==> config.mk <==
export PLATFORM = asap7
export DESIGN_NAME = pack_arbiter_flat
export DESIGN_NICKNAME = d
export VERILOG_FILES = /design/src/rtl/pack_arbiter_if.sv /design/src/rtl/pack_arbiter.sv /design/src/flat_wrapper.sv
export SDC_FILE = /design/constraint.sdc
export NUM_CORES = 1
export LEC_CHECK = 0
export ABC_AREA = 1
export BUFFER_PORTS_ARGS = -buffer_cell BUFx2_ASAP7_75t_R
export CORE_UTILIZATION = 58
export CORNER = BC
export DETAILED_ROUTE_END_ITERATION = 12
export HOLD_SLACK_MARGIN = 3.0
export MAX_ROUTING_LAYER = M5
export PLACE_DENSITY = 0.9
export SYNTH_ARGS = -nofsm -noshare
export SYNTH_HDL_FRONTEND = slang
export SYNTH_SLANG_ARGS = --single-unit
==> constraint.sdc <==
# times in ps, capacitances in fF
create_clock -name clk -period 310 [get_ports clk]
set_clock_uncertainty 20 [all_clocks]
set_input_delay 0 -clock clk [delete_from_list [all_inputs] [get_ports clk]]
set_output_delay 0 -clock clk [all_outputs]
set_load 0.5 [all_outputs]
==> src/rtl/pack_arbiter_if.sv <==
// rtl/pack_arbiter_if.sv - requester and downstream handshake bundle for pack_arbiter
interface pack_arbiter_if #(
    parameter int W = 2
);
    logic           req0;
    logic [W-1:0]   a0;
    logic [W-1:0]   b0;
    logic           gnt0;
    logic           req1;
    logic [W-1:0]   a1;
    logic [W-1:0]   b1;
    logic           gnt1;
    logic [2*W-1:0] out_data;
    logic           out_src;
    logic           out_valid;
    logic           out_ready;

    // master is the arbiter side, slave is the requester/downstream environment
    modport master (
        input  req0, a0, b0, req1, a1, b1, out_ready,
        output gnt0, gnt1, out_data, out_src, out_valid
    );

    modport slave (
        output req0, a0, b0, req1, a1, b1, out_ready,
        input  gnt0, gnt1, out_data, out_src, out_valid
    );
endinterface

==> src/rtl/pack_arbiter.sv <==
// rtl/pack_arbiter.sv - two-requester pack-and-register arbiter; PACK_ARB_FIXED_PRIO_EN selects fixed priority
module pack_arbiter #(
    parameter int W     = 2,
    parameter int CNT_W = 8
) (
    input  logic             clk,
    input  logic             rst,
    pack_arbiter_if.master   bus,
    output logic [CNT_W-1:0] cnt0,
    output logic [CNT_W-1:0] cnt1
);
    typedef enum logic {
        EMPTY = 1'b0,
        FULL  = 1'b1
    } state_t;

    localparam logic [CNT_W-1:0] CNT_MAX = {CNT_W{1'b1}};

    state_t state;
    logic   last;
    logic   can_load;
    logic   tie0_wins;
    logic   gnt0_c;
    logic   gnt1_c;

    always_comb begin
        can_load = (state == EMPTY) | bus.out_ready;
`ifdef PACK_ARB_FIXED_PRIO_EN
        tie0_wins = 1'b1 | last;
`else
        // last=1 means requester 1 was served most recently, so 0 wins the tie
        tie0_wins = last;
`endif
        gnt0_c = !rst & can_load & bus.req0 & (!bus.req1 | tie0_wins);
        gnt1_c = !rst & can_load & bus.req1 & (!bus.req0 | !tie0_wins);
    end

    assign bus.gnt0 = gnt0_c;
    assign bus.gnt1 = gnt1_c;

    always_ff @(posedge clk) begin
        if (rst) begin
            state         <= EMPTY;
            bus.out_valid <= 1'b0;
            bus.out_data  <= '0;
            bus.out_src   <= 1'b0;
            last          <= 1'b1;
            cnt0          <= '0;
            cnt1          <= '0;
        end else begin
            case (state)
                EMPTY: begin
                    if (gnt0_c | gnt1_c) begin
                        state         <= FULL;
                        bus.out_valid <= 1'b1;
                    end
                end
                FULL: begin
                    // a grant in FULL implies out_ready, so drain and reload coincide
                    if (!(gnt0_c | gnt1_c) && bus.out_ready) begin
                        state         <= EMPTY;
                        bus.out_valid <= 1'b0;
                    end
                end
                default: begin
                    state         <= EMPTY;
                    bus.out_valid <= 1'b0;
                end
            endcase

            if (gnt0_c | gnt1_c) begin
                bus.out_data <= gnt1_c ? {bus.a1, bus.b1} : {bus.a0, bus.b0};
                bus.out_src  <= gnt1_c;
                last         <= gnt1_c;
            end

            if (gnt0_c && cnt0 != CNT_MAX) cnt0 <= cnt0 + CNT_W'(1);
            if (gnt1_c && cnt1 != CNT_MAX) cnt1 <= cnt1 + CNT_W'(1);
        end
    end
endmodule
==> src/flat_wrapper.sv <==
// flat-port wrapper written by rule: the top's interface ports become plain ports
module pack_arbiter_flat 
#(
    parameter int W     = 2,
    parameter int CNT_W = 8
)
  (clk, rst, cnt0, cnt1, bus_req0, bus_a0, bus_b0, bus_req1, bus_a1, bus_b1, bus_out_ready, bus_gnt0, bus_gnt1, bus_out_data, bus_out_src, bus_out_valid);
  pack_arbiter_if #(.W(W)) bus_i ();
  input  logic clk;
  input  logic rst;
  output logic [CNT_W-1:0] cnt0;
  output logic [CNT_W-1:0] cnt1;
  input wire logic [$bits(bus_i.req0)-1:0] bus_req0;
  input wire logic [$bits(bus_i.a0)-1:0] bus_a0;
  input wire logic [$bits(bus_i.b0)-1:0] bus_b0;
  input wire logic [$bits(bus_i.req1)-1:0] bus_req1;
  input wire logic [$bits(bus_i.a1)-1:0] bus_a1;
  input wire logic [$bits(bus_i.b1)-1:0] bus_b1;
  input wire logic [$bits(bus_i.out_ready)-1:0] bus_out_ready;
  output wire logic [$bits(bus_i.gnt0)-1:0] bus_gnt0;
  output wire logic [$bits(bus_i.gnt1)-1:0] bus_gnt1;
  output wire logic [$bits(bus_i.out_data)-1:0] bus_out_data;
  output wire logic [$bits(bus_i.out_src)-1:0] bus_out_src;
  output wire logic [$bits(bus_i.out_valid)-1:0] bus_out_valid;
  assign bus_i.req0 = bus_req0;
  assign bus_i.a0 = bus_a0;
  assign bus_i.b0 = bus_b0;
  assign bus_i.req1 = bus_req1;
  assign bus_i.a1 = bus_a1;
  assign bus_i.b1 = bus_b1;
  assign bus_i.out_ready = bus_out_ready;
  assign bus_gnt0 = bus_i.gnt0;
  assign bus_gnt1 = bus_i.gnt1;
  assign bus_out_data = bus_i.out_data;
  assign bus_out_src = bus_i.out_src;
  assign bus_out_valid = bus_i.out_valid;
  pack_arbiter #(.W(W), .CNT_W(CNT_W)) u_core (.clk(clk), .rst(rst), .bus(bus_i), .cnt0(cnt0), .cnt1(cnt1));
endmodule
# After elaboration in Yosys (flattened, before gate mapping)
# Index checks and enable logic that the tools add are counted.
[word_totals]
ff_bits = 24
n_memories = 0
latchBits = 0
mem_bits_ro = 0
in_bits = 13
out_inout_bits = 24
word_cells = 39
ram_bits = 0
[classes]
div = 0
n_eq_ne = 4
magnitude_cmp = 0
n_bitwise = 10
shift = 0
n_addsub = 2
n_mul = 0
muxes = 7
reduce_logical = 9
[ops]
columns = ["cell", "n"]
rows = [
  ["$add A8 B1 Y8 const B", 2],
  ["$ne A8 B8 Y1 const B", 2],
  ["$and A1 B1 Y1", 5],
  ["$logic_not A1 Y1", 5],
  ["$mux W1", 4],
  ["$mux W4", 1],
  ["$ne A2 B2 Y1 const B", 2],
  ["$or A1 B1 Y1", 4],
  ["$pmux W1 S2", 2],
  ["$logic_and A1 B1 Y1", 3],
  ["$reduce_and A2 Y1", 1],
  ["$not A1 Y1", 1],
]

# Depth between registers and ports, before layout
# Gate-level depths: netlist of run 1.
[depth]
depth_word = 10
ltp_mapped = 8

# Least setup slack after synthesis of run 1
# No wires, ideal clock.
[synth_path]
path_kind = "register -> register"
start = "register u_core.state"
end = "register u_core.cnt1[1]"
n_path_buf = 0
required_time_ps = 280.8
setup_ps = 9.2
arrival_time_ps = 158.6
period_less_slack_ps = 187.8
slack_ps = 122.2
stages_incl_launch_ff = 8
path_cell_list = "DFFHQNx1 NOR2x2 NOR2x2 NAND2x2 NOR2x2 AND2x4 NOR2x1 NOR2x2"
[synth_via]
elab_chain_cells = 6
[synth_lines]
columns = ["item", "line_no", "rtl"]
rows = [
  ["start, declared", "pack_arbiter.sv:19", "state_t state;"],
  ["start signal, assigned", "pack_arbiter.sv:43", "state <= EMPTY;"],
  ["start signal, assigned", "pack_arbiter.sv:54", "state <= FULL;"],
  ["start signal, assigned", "pack_arbiter.sv:61", "state <= EMPTY;"],
  ["$not A1 Y1", "pack_arbiter.sv:27", "can_load = (state == EMPTY) | bus.out_ready;"],
  ["$or A1 B1 Y1", "pack_arbiter.sv:27", ""],
  ["$and A1 B1 Y1 (3 in a row)", "pack_arbiter.sv:35", "gnt1_c = !rst & can_load & bus.req1 & (!bus.req0 | !tie0_wins);"],
  ["$logic_and A1 B1 Y1", "pack_arbiter.sv:78", "if (gnt1_c && cnt1 != CNT_MAX) cnt1 <= cnt1 + CNT_W'(1);"],
  ["end signal, assigned", "pack_arbiter.sv:78", ""],
  ["end, declared", "pack_arbiter.sv:10", "output logic [CNT_W-1:0] cnt1"],
]
# No other way between the ends.
# A chain may end at the register's enable or synchronous reset.

# Worst setup path after layout of run 1
[layout_path]
start = "register u_core.state"
end = "register, netlist name u_core.bus.out_data[3]"
[layout_via]
elab_chain_cells = 6
elab_cells_between_ends = 9
cone_classes = "mux: 1; bitwise: 8"
[layout_lines]
columns = ["item", "line_no"]
rows = [
  ["$not A1 Y1 (*)", "pack_arbiter.sv:27"],
  ["$or A1 B1 Y1 (*)", "pack_arbiter.sv:27"],
  ["$and A1 B1 Y1 (*)", "pack_arbiter.sv:34, pack_arbiter.sv:35"],
  ["$and A1 B1 Y1, on equally long branches (2 in a row)", "pack_arbiter.sv:35, pack_arbiter.sv:34"],
  ["$mux W4 or $or A1 B1 Y1 (tied branches)", "pack_arbiter.sv:72, pack_arbiter.sv:71"],
]
# Every way passes the cells marked *; elsewhere a longest branch is shown, timed or not.

==> results of run 1 <==
power groups by stage:
| stage | registers [W] | clock network [W] | logic [W] |
|---|---|---|---|
| after floorplan | 0.000130 | 0 | 0.0000325 |
| after global placement | 0.000130 | 0 | 0.0000428 |
| after detailed placement | 0.000130 | 0 | 0.0000433 |
| after CTS | 0.000125 | 0.0000480 | 0.0000546 |
| after global routing | 0.000126 | 0.0000503 | 0.0000577 |
| final | 0.000125 | 0.0000476 | 0.0000554 |
through the flow:
step	utilization (%)	hold slack [ps]	cell area, um2
3_5_place_dp	72.90	4.601	24.55
5_1_grt	82.42	6.646	27.76
3_3_place_gp	72.90	4.096	24.55
6_report	82.42	6.144	27.76
2_1_floorplan	-	-10.52	20.85
4_1_cts	82.42	4.287	27.76
kinds of logic (layout without fill, tap and decap cells):
logic type / Yosys count / after routing
AO/OA/AOI/OAI: 42 / 42
AND/OR/NAND/NOR: 64 / 64
flip-flops: 24 / 24
buffers and inverters: 34 / 112
XOR/XNOR: 5 / 5
registers in the layout, indices dropped and copies added, names as in the netlist:
register              count
u_core.bus.out_data       4
u_core.bus.out_src        1
u_core.bus.out_valid      1
u_core.cnt0               8
u_core.cnt1               8
u_core.last               1
u_core.state              1
metal layers:
layer / vias to the layer above / part of all wire [%] / global-route usage, %
M1: 686 / - / -
M7: - / 0 / -
M4: 23 / 7.5 / 2.011
M2: 867 / 36 / 18.27
M6: 0 / 0 / -
M5: 0 / 3.7 / 3.094
M3: 83 / 53 / 18.27
layout make-up:
type                            count  area, um2
Timing Repair Buffer               77      5.613
Fill cell                         140      5.919
Multi-Input combinational cell    111      12.28
Tap cell                           42      1.225
Sequential cell                    24      6.998
Clock buffer                        3     0.2187
Inverter                           32      1.429
cells in the mapped netlist (2+ instances only):
master    count
DFFHQNx1     24
NAND3x1       3
INVx2         2
NOR2x1       20
XOR2x2        5
AOI21x1      17
INVx1        30
AND2x2        9
NAND2x2       4
OAI21x1      15
NAND2x1      13
AND3x1        5
AO21x1        6
NOR3x1        2
BUFx2         2
NOR2x2        7
final timing paths:
kind             startpoint                     end  slack, ps  cells after the start
max            u_core.state  u_core.bus.out_data[3]         93                      8
min reg2reg  u_core.cnt0[7]          u_core.cnt0[7]         19                      1
min               bus_b0[0]  u_core.bus.out_data[0]          6                      7
max reg2reg    u_core.state  u_core.bus.out_data[3]         93                      8
critical path, delay by kind of cell (launching register included):
family,cells,cell delay [ps]
AOI/OAI and AO/OA,1,9
and+or+nand+nor,5,93
DFF,1,48
buffers and inverters,2,36
timing repair:
action                                 CTS  global route
hold buffers                            41             0
endpoints found under the hold margin   20             0
setup buffers                            0             0
==> metrics.cfg, run 1 <==
[power]
leakage_nw=16.52
switchingPower_w=0.00006639
p_int_w=0.0001619
clock_power_share_pct=20.8
p_seq_share_pct=54.9
power.density_mw_per_mm2=8226
comb_power_share_pct=24.3
vdd_drop_max_mv=2.735
total_power_w=0.0002283
p_sw_share_pct=29.08

[routing]
wl_m3_um=226
drt-m2-wl_um=152
avgViaCountPerCell=5.740
wl_um=427
ant_nets=0
drt_iter0_markers=34
dr.pass1.iters=2
route.detailed.drc=0
via_count=1659
detail_route.wl_per_cell_um=1.478
wl_m4_um=32

[global_routing]
grt-ovfl-total=0
grt.total_usage_pct=11.21
grt_start_max_net_pins=18
grt_pass1_wl_um=731
grt_pass1_vias=1693

[final_layout]
nets=262
area_growth_pct=33.15
final_common_cell=BUFx2
antennaDiodeCount=0
final_cell_mix=BUFx2 (80), INVx1 (30), DFFHQNx1 (24)
drive_gt1_share_pct=44.53
instances_no_fill=289

[placed_design]
dp_hpwl_um=289.6
gp_congestion=0.5831
post-place-ws_ps=100.8
dp.cells=245
io_buffers=36

[cts]
clk_latency_ps=36
cts_resized=0
clkSlewWorstSetupHoldPaths_ps=28
cts_inserted_buffers=3
cts_tree=built
clock_path_buffers=2
h-tree-depth=1
cts_root_buf=BUFx2
clock-sinks=24

[critical_path]
cp-start-kind=flip-flop
slowest_stage=DFFHQNx1
critPathMaxFanout=10
cp-end-kind=flip-flop
crit_arrival_ps=226
crit_required_ps=319
crit_type=reg2reg
cp_cell_sequence=NOR2x2, NOR2x2, NAND2x2, NAND2x2, INVx2, NAND2x1, AOI21x1, BUFx2
critPathMaxStageDelay_ps=48

[sta]
slew_headroom_pct=77.73
finalSetupViolations=0
hold_violations=0
setup_tns_ps=0
finalCriticalPeriod_ps=216.7
worst_pin_slew_ps=71.25
rsz0062_at_grt=no
min_period_over_period_pct=69.89
max_clock_freq_mhz=4615
fin_ws_ps=93.33
slew_viol_final=0

[yosys]
ys_types=21
synthAdderAreaFrac_pct=0
synth_cells=169
syn-cell-area_um2=20.85
synth_warnings=1
yosys.area_share.simple_pct=31.96
synth_xor_area_share_pct=3.846
yosysTopAreaCellShare_pct=33.57
synth-seq-cells=24
ys_seq_area_share_pct=33.57
synth_area_leader_cell=DFFHQNx1
avgSynthCellArea_um2=0.1234
synthFlopType=DFFHQNx1
syn-num-nets=182
synth_compound_area_share_pct=23.08
synth.area.top_cells=DFFHQNx1 (34%), AOI21x1 (9.5%), NOR2x1 (8.4%)
async_reset_ff_share_pct=0
synth_comb_area_leader=simple AND/OR/NAND/NOR gates

[floorplan]
ios=37
initial_core_util_pct=61.90
die_h_um=7.995
dieArea_um2=63.92
coreArea_um2=33.68
die_w_um=7.995
rows=21

[run_status]
outcome=completed

[min_path]
min_path_type=in2reg

[run]
maxCapViolations=0

Power figures use the tool's default switching activity.
==> run 2: changes to the inputs <==
--- a/config.mk
+++ b/config.mk
@@ -7,12 +7,12 @@
 export LEC_CHECK = 0
 export ABC_AREA = 1
 export BUFFER_PORTS_ARGS = -buffer_cell BUFx2_ASAP7_75t_R
-export CORE_UTILIZATION = 58
+export CORE_UTILIZATION = 54
 export CORNER = BC
 export DETAILED_ROUTE_END_ITERATION = 12
 export HOLD_SLACK_MARGIN = 3.0
 export MAX_ROUTING_LAYER = M5
-export PLACE_DENSITY = 0.9
+export PLACE_DENSITY = 0.85
 export SYNTH_ARGS = -nofsm -noshare
 export SYNTH_HDL_FRONTEND = slang
 export SYNTH_SLANG_ARGS = --single-unit
==> constraint.sdc (replaced) <==
# times in ps, capacitances in fF
create_clock -name clk -period 201 [get_ports clk]
set_clock_uncertainty 20 [all_clocks]
set_input_delay 0 -clock clk [delete_from_list [all_inputs] [get_ports clk]]
set_output_delay 0 -clock clk [all_outputs]
set_load 0.5 [all_outputs]
==> metrics.cfg, run 2 (synthesis results as in run 1) <==
[critical_path]
rr_worst_depth=9  ; was 8
timing.rr.start=u_core.last  ; was u_core.state
cp-start-kind=flip-flop  ; unchanged
cp_common_cell=NOR2x2
cpLargestDelayFamily=flip-flops  ; was simple AND/OR/NAND/NOR gates
cp_cell_sequence=NOR2x2, NOR2x2, NAND2x2, BUFx3, INVx1, BUFx2  ; was NOR2x2, NOR2x2, NAND2x2, NAND2x2, INVx2, NAND2x1, AOI21x1, BUFx2
crit_type=reg2out  ; was reg2reg
critPathMaxStageDelay_ps=48  ; about the same
crit_required_ps=181  ; was 319 ps
reg2reg_slack_ps=10  ; was 93 ps
path_buf_inv=3  ; was 2
endpoint=bus_gnt0  ; was u_core.bus.out_data[3]
startpoint=u_core.state  ; unchanged
cp.depth=6  ; was 8
cp-end-kind=primary output  ; was flip-flop
critPathMaxFanout=8  ; was 10
r2r_end=u_core.bus.out_valid  ; was u_core.bus.out_data[3]
slowest_stage=DFFHQNx1  ; unchanged
crit_arrival_ps=174  ; was 226 ps

[routing]
wl_um=443  ; was 427 um
drt-m2-wl_um=160  ; was 152 um
avgViaCountPerCell=5.544  ; was 5.740
via_count=1691  ; was 1659
drt_iter0_markers=51  ; was 34
detail_route.wl_per_cell_um=1.452  ; was 1.478 um
route.detailed.drc=0  ; unchanged
ant_nets=0  ; unchanged
dr.pass1.iters=2  ; unchanged
wl_m4_um=23  ; was 32 um
wl_m3_um=245  ; was 226 um

[final_layout]
top_regs=u_core.cnt0: 8 flops, u_core.cnt1: 8 flops, u_core.bus.out_data: 4 flops  ; unchanged
instances_no_fill=305  ; was 289
final_cell_mix=BUFx2 (81), INVx1 (30), DFFHQNx1 (24)  ; was BUFx2 (80), INVx1 (30), DFFHQNx1 (24)
antennaDiodeCount=0  ; unchanged
area_growth_pct=39.65  ; was 33.15%
fillers=165  ; was 140
nets=275  ; was 262
drive_gt1_share_pct=47.51  ; was 44.53%
final_common_cell=BUFx2  ; unchanged

[floorplan]
die_w_um=8.213  ; was 7.995 um
initial_core_util_pct=57.02  ; was 61.90%
ios=37  ; unchanged
dieArea_um2=67.45  ; was 63.92 um2
coreArea_um2=36.57  ; was 33.68 um2
die_h_um=8.213  ; was 7.995 um
rows=22  ; was 21

[cts]
clkSlewWorstSetupHoldPaths_ps=31  ; was 28 ps
clk_latency_ps=36  ; about the same
cts_inserted_buffers=3  ; unchanged
h-tree-depth=1  ; unchanged
cts_root_buf=BUFx2  ; unchanged
clock_path_buffers=2  ; unchanged
cts_resized=0  ; unchanged
cts_tree=built  ; unchanged
clock-sinks=24  ; unchanged

[sta]
finalSetupViolations=0  ; unchanged
slew_headroom_pct=82.31  ; was 77.73%
hold_violations=0  ; unchanged
worst_pin_slew_ps=56.61  ; was 71.25 ps
rsz0062_at_grt=no  ; unchanged
finalCriticalPeriod_ps=194.2
min_period_over_period_pct=96.62
max_clock_freq_mhz=5149
setup_tns_ps=0  ; unchanged
slew_viol_final=0  ; unchanged

[placed_design]
io_buffers=36  ; unchanged
dp.cells=255  ; was 245
gp_congestion=0.5748  ; was 0.5831
dp_hpwl_um=301.5  ; was 289.6 um

[global_routing]
grt_pass1_wl_um=767  ; was 731 um
grt_pass1_vias=1792  ; was 1693
grt-ovfl-total=0  ; unchanged
grt.total_usage_pct=11.40  ; was 11.21%
grt_start_max_net_pins=20  ; was 18

[power]
power.density_mw_per_mm2=12860  ; was 8226 mW/mm2
leakage_nw=17.84  ; was 16.52 nW
vdd_drop_max_mv=4.160  ; was 2.735 mV

[min_path]
min_path_type=in2reg  ; unchanged

[run_status]
outcome=completed  ; unchanged

[run]
maxCapViolations=0  ; unchanged

## run 2: cell types whose count changed in the layout (fill, tap and decap cells not counted)
cell,delta
BUFx4f,+1
BUFx2,+1
BUFx3,+11
BUFx6f,+1
## run 2: worst min-delay path: stages
cell     delay [ps]
BUFx2            11
BUFx2            12
BUFx2            12
BUFx2            12
AND2x2           13
OAI21x1           9
AOI21x1           7
## run 2: how the worst min path moves through the flow
stage	cells past startpoint	startpoint	to	slack [ps]
after detailed placement	3	bus_out_ready	u_core.bus.out_valid	4
after CTS	7	bus_a0[1]	u_core.bus.out_data[3]	4
after global placement	3	bus_out_ready	u_core.bus.out_valid	4
after global routing	7	bus_b0[1]	u_core.bus.out_data[1]	6
final	7	bus_b0[1]	u_core.bus.out_data[1]	5
after floorplan	2	bus_out_ready	u_core.bus.out_valid	-11
## run 2: area by class of cell
type / instances / area, um2 / share of cell area [%]
multi-input cells: 111 / 12.28 / 42.16
inverters: 32 / 1.429 / 4.907
clock buffers: 4 / 0.3353 / 1.152
flip-flops and latches: 24 / 6.998 / 24.04
repair buffers: 90 / 6.794 / 23.33
well taps: 44 / 1.283 / 4.407
## run 2: per-stage QoR
step	worst slack [ps]	util [%]	cell area [um2]	hold WS [ps]	power, W
6_report	6.797	79.63	29.12	5.480	0.0003744
5_1_grt	1.370	79.63	29.12	5.919	0.0003839
4_1_cts	3.611	79.39	29.03	3.985	0.0003742
3_5_place_dp	7.356	69.22	25.31	4.340	0.0002698
3_3_place_gp	13.34	69.22	25.31	4.110	0.0002688
2_1_floorplan	13.20	-	20.85	-10.52	0.0002500
## run 2: what timing repair did
item | in CTS | in global routing
hold buffers | 42 | 0
setup buffers | 3 | 1
endpoints found under the setup margin | 2 | 2
endpoints found under the hold margin | 20 | 0
pin swaps | 3 | 1
## run 2: power breakdown
part           leakage, nW  switching (W)  total [W]  internal [W]
Clock                0.217      0.0000561  0.0000885     0.0000324
Combinational         13.7      0.0000463  0.0000927     0.0000463
Sequential            3.90     0.00000476   0.000193      0.000188
Total                 17.8       0.000107   0.000374      0.000267
## run 2: layer usage
layer | track usage [%] | vias up | share of wire (%)
M2 | 16.40 | 893 | 36
M4 | 1.843 | 21 | 5.2
M6 | - | 0 | 0
M5 | 2.448 | 0 | 2.9
M7 | - | - | 0
M3 | 21.16 | 64 | 55
M1 | - | 713 | -
==> run 3: changes to the inputs <==
--- a/config.mk
+++ b/config.mk
@@ -7,12 +7,11 @@
 export LEC_CHECK = 0
 export ABC_AREA = 1
 export BUFFER_PORTS_ARGS = -buffer_cell BUFx2_ASAP7_75t_R
-export CORE_UTILIZATION = 54
+export CORE_UTILIZATION = 49
 export CORNER = BC
 export DETAILED_ROUTE_END_ITERATION = 12
-export HOLD_SLACK_MARGIN = 3.0
 export MAX_ROUTING_LAYER = M5
-export PLACE_DENSITY = 0.85
+export PLACE_DENSITY = 0.79
 export SYNTH_ARGS = -nofsm -noshare
 export SYNTH_HDL_FRONTEND = slang
 export SYNTH_SLANG_ARGS = --single-unit
==> metrics.cfg, run 3 (synthesis results as in run 1) <==
[power]
vdd_drop_max_mv=4.695  ; was 4.160 mV
power.density_mw_per_mm2=12800  ; was 12860 mW/mm2
leakage_nw=17.03  ; was 17.84 nW

[floorplan]
die_w_um=8.523  ; was 8.213 um
initial_core_util_pct=51.81  ; was 57.02%
dieArea_um2=72.64  ; was 67.45 um2
coreArea_um2=40.24  ; was 36.57 um2
rows=23  ; was 22
die_h_um=8.523  ; was 8.213 um
ios=37  ; unchanged

[global_routing]
grt_pass1_wl_um=724  ; was 767 um
grt_pass1_vias=1711  ; was 1792
grt_start_max_net_pins=20  ; unchanged
grt-ovfl-total=0  ; unchanged
grt.total_usage_pct=10.23  ; was 11.40%

[final_layout]
antennaDiodeCount=0  ; unchanged
top_regs=u_core.cnt0: 8 flops, u_core.cnt1: 8 flops, u_core.bus.out_data: 4 flops  ; unchanged
drive_gt1_share_pct=45.63  ; was 47.51%
final_common_cell=BUFx2  ; unchanged
nets=266  ; was 275
area_growth_pct=36.09  ; was 39.65%
final_cell_mix=BUFx2 (75), INVx1 (30), DFFHQNx1 (24)  ; was BUFx2 (81), INVx1 (30), DFFHQNx1 (24)

[min_path]
hold_path_startpoint=bus_a1[0]  ; was bus_b0[1]
min_path_type=in2reg  ; unchanged

[routing]
drt-m2-wl_um=158  ; was 160 um
route.detailed.drc=0  ; unchanged
avgViaCountPerCell=5.557  ; was 5.544
dr.pass1.iters=3  ; was 2
drt_iter0_markers=22  ; was 51
wl_m3_um=211  ; was 245 um
wl_um=421  ; was 443 um
wl_m4_um=37  ; was 23 um
detail_route.wl_per_cell_um=1.413  ; was 1.452 um
ant_nets=0  ; unchanged
via_count=1656  ; was 1691

[critical_path]
crit_arrival_ps=203  ; was 174 ps
startpoint=u_core.last  ; was u_core.state
slowest_stage=DFFHQNx1  ; unchanged
crit_type=reg2reg  ; was reg2out
crit_required_ps=210  ; was 181 ps
cp_cell_sequence=INVx2, AOI21x1, BUFx2, NAND2x2, NOR2x2, AO21x1, NOR2x2  ; was NOR2x2, NOR2x2, NAND2x2, BUFx3, INVx1, BUFx2
cp_common_cell=NOR2x2  ; unchanged
cp-end-kind=flip-flop  ; was primary output
path_buf_inv=2  ; was 3
cpLargestDelayFamily=simple AND/OR/NAND/NOR gates  ; was flip-flops
critPathMaxStageDelay_ps=42  ; was 48 ps
cp-start-kind=flip-flop  ; unchanged
timing.rr.start=u_core.last  ; unchanged
critPathMaxFanout=10  ; was 8

[run_status]
outcome=completed  ; unchanged

[sta]
rsz0062_at_grt=no  ; unchanged
worst_pin_slew_ps=58.08  ; was 56.61 ps
whs_ps=3.203  ; was 5.480 ps
hold_violations=0  ; unchanged
setup_tns_ps=0  ; unchanged
slew_headroom_pct=81.85  ; was 82.31%
finalCriticalPeriod_ps=194.3  ; was 194.2 ps
min_period_over_period_pct=96.67  ; was 96.62%
slew_viol_final=0  ; unchanged
fin_ws_ps=6.695  ; was 6.797 ps
max_clock_freq_mhz=5147  ; was 5149 MHz
finalSetupViolations=0  ; unchanged

[placed_design]
gp_congestion=0.5633  ; was 0.5748
dp_hpwl_um=305.2  ; was 301.5 um
io_buffers=36  ; unchanged
post-place-ws_ps=1.644  ; was 7.356 ps

[cts]
cts_root_buf=BUFx2  ; unchanged
cts_tree=built  ; unchanged
clock-sinks=24  ; unchanged
cts_inserted_buffers=3  ; unchanged
h-tree-depth=1  ; unchanged
clkSlewWorstSetupHoldPaths_ps=32  ; was 31 ps
clock_path_buffers=2  ; unchanged
clk_latency_ps=37  ; was 36 ps

[run]
maxCapViolations=0  ; unchanged

[run 3: cell types whose count changed in the layout (fill, tap and decap cells not counted)]
| cell | before | now |
|---|---|---|
| BUFx2 | 81 | 75 |
| BUFx3 | 11 | 9 |
| BUFx6f | 1 | 0 |
| BUFx4f | 1 | 0 |
| INVx3 | 0 | 1 |
[run 3: final cells by class]
class | count | area, um2
Tap cell | 46 | 1.341
Inverter | 32 | 1.429
Clock buffer | 3 | 0.2187
Timing Repair Buffer | 81 | 6.036
Multi-Input combinational cell | 111 | 12.28
Clock inverter | 1 | 0.07290
Sequential cell | 24 | 6.998
Fill cell | 201 | 11.87
[run 3: stage by stage]
stage | cell area [um2] | power, W | instances | util (%)
floorplan | 20.85 | 0.0002500 | 169 | -
global placement | 25.28 | 0.0002683 | 256 | 62.83
detailed placement | 25.28 | 0.0002694 | 256 | 62.83
CTS | 28.29 | 0.0003630 | 297 | 70.29
global route | 28.37 | 0.0003741 | 298 | 70.51
finish | 28.37 | 0.0003633 | 298 | 70.51
[run 3: power breakdown]
| group | internal [W] | switching (W) |
|---|---|---|
| sequential | 0.000189 | 0.00000472 |
| clock | 0.0000235 | 0.0000592 |
| combinational | 0.0000428 | 0.0000445 |
[run 3: worst paths after layout]
path | depth (start not counted) | slack, ps | to
setup / recovery | 7 | 7 | u_core.cnt1[1]
hold / removal | 7 | 3 | u_core.bus.out_data[2]
setup reg to reg | 7 | 7 | u_core.cnt1[1]
hold reg to reg | 1 | 20 | u_core.cnt0[7]
[run 3: worst min-delay path, delay by kind of cell]
| family | cells | cell delay [ps] |
|---|---|---|
| buf+inv | 4 | 48 |
| compound gates | 2 | 15 |
| simple gates | 1 | 11 |
[run 3: routing by layer]
| metal | GRT usage, % | vias to the layer above | share of wire (%) |
|---|---|---|---|
| M7 | - | - | 0 |
| M6 | - | 0 | 0 |
| M5 | 2.232 | 0 | 3.1 |
| M4 | 2.305 | 18 | 8.8 |
| M3 | 16.80 | 78 | 50 |
| M2 | 16.62 | 865 | 38 |
| M1 | - | 695 | - |
[run 3: what timing repair did]
action                     in CTS  in global routing
cloned                          0                  0
setup buffers                   1                  1
setup endpoints to repair       1                  4
pin swaps                       2                  1
resized for setup               0                  0
hold buffers                   36                  0
hold endpoints to repair       20                  0
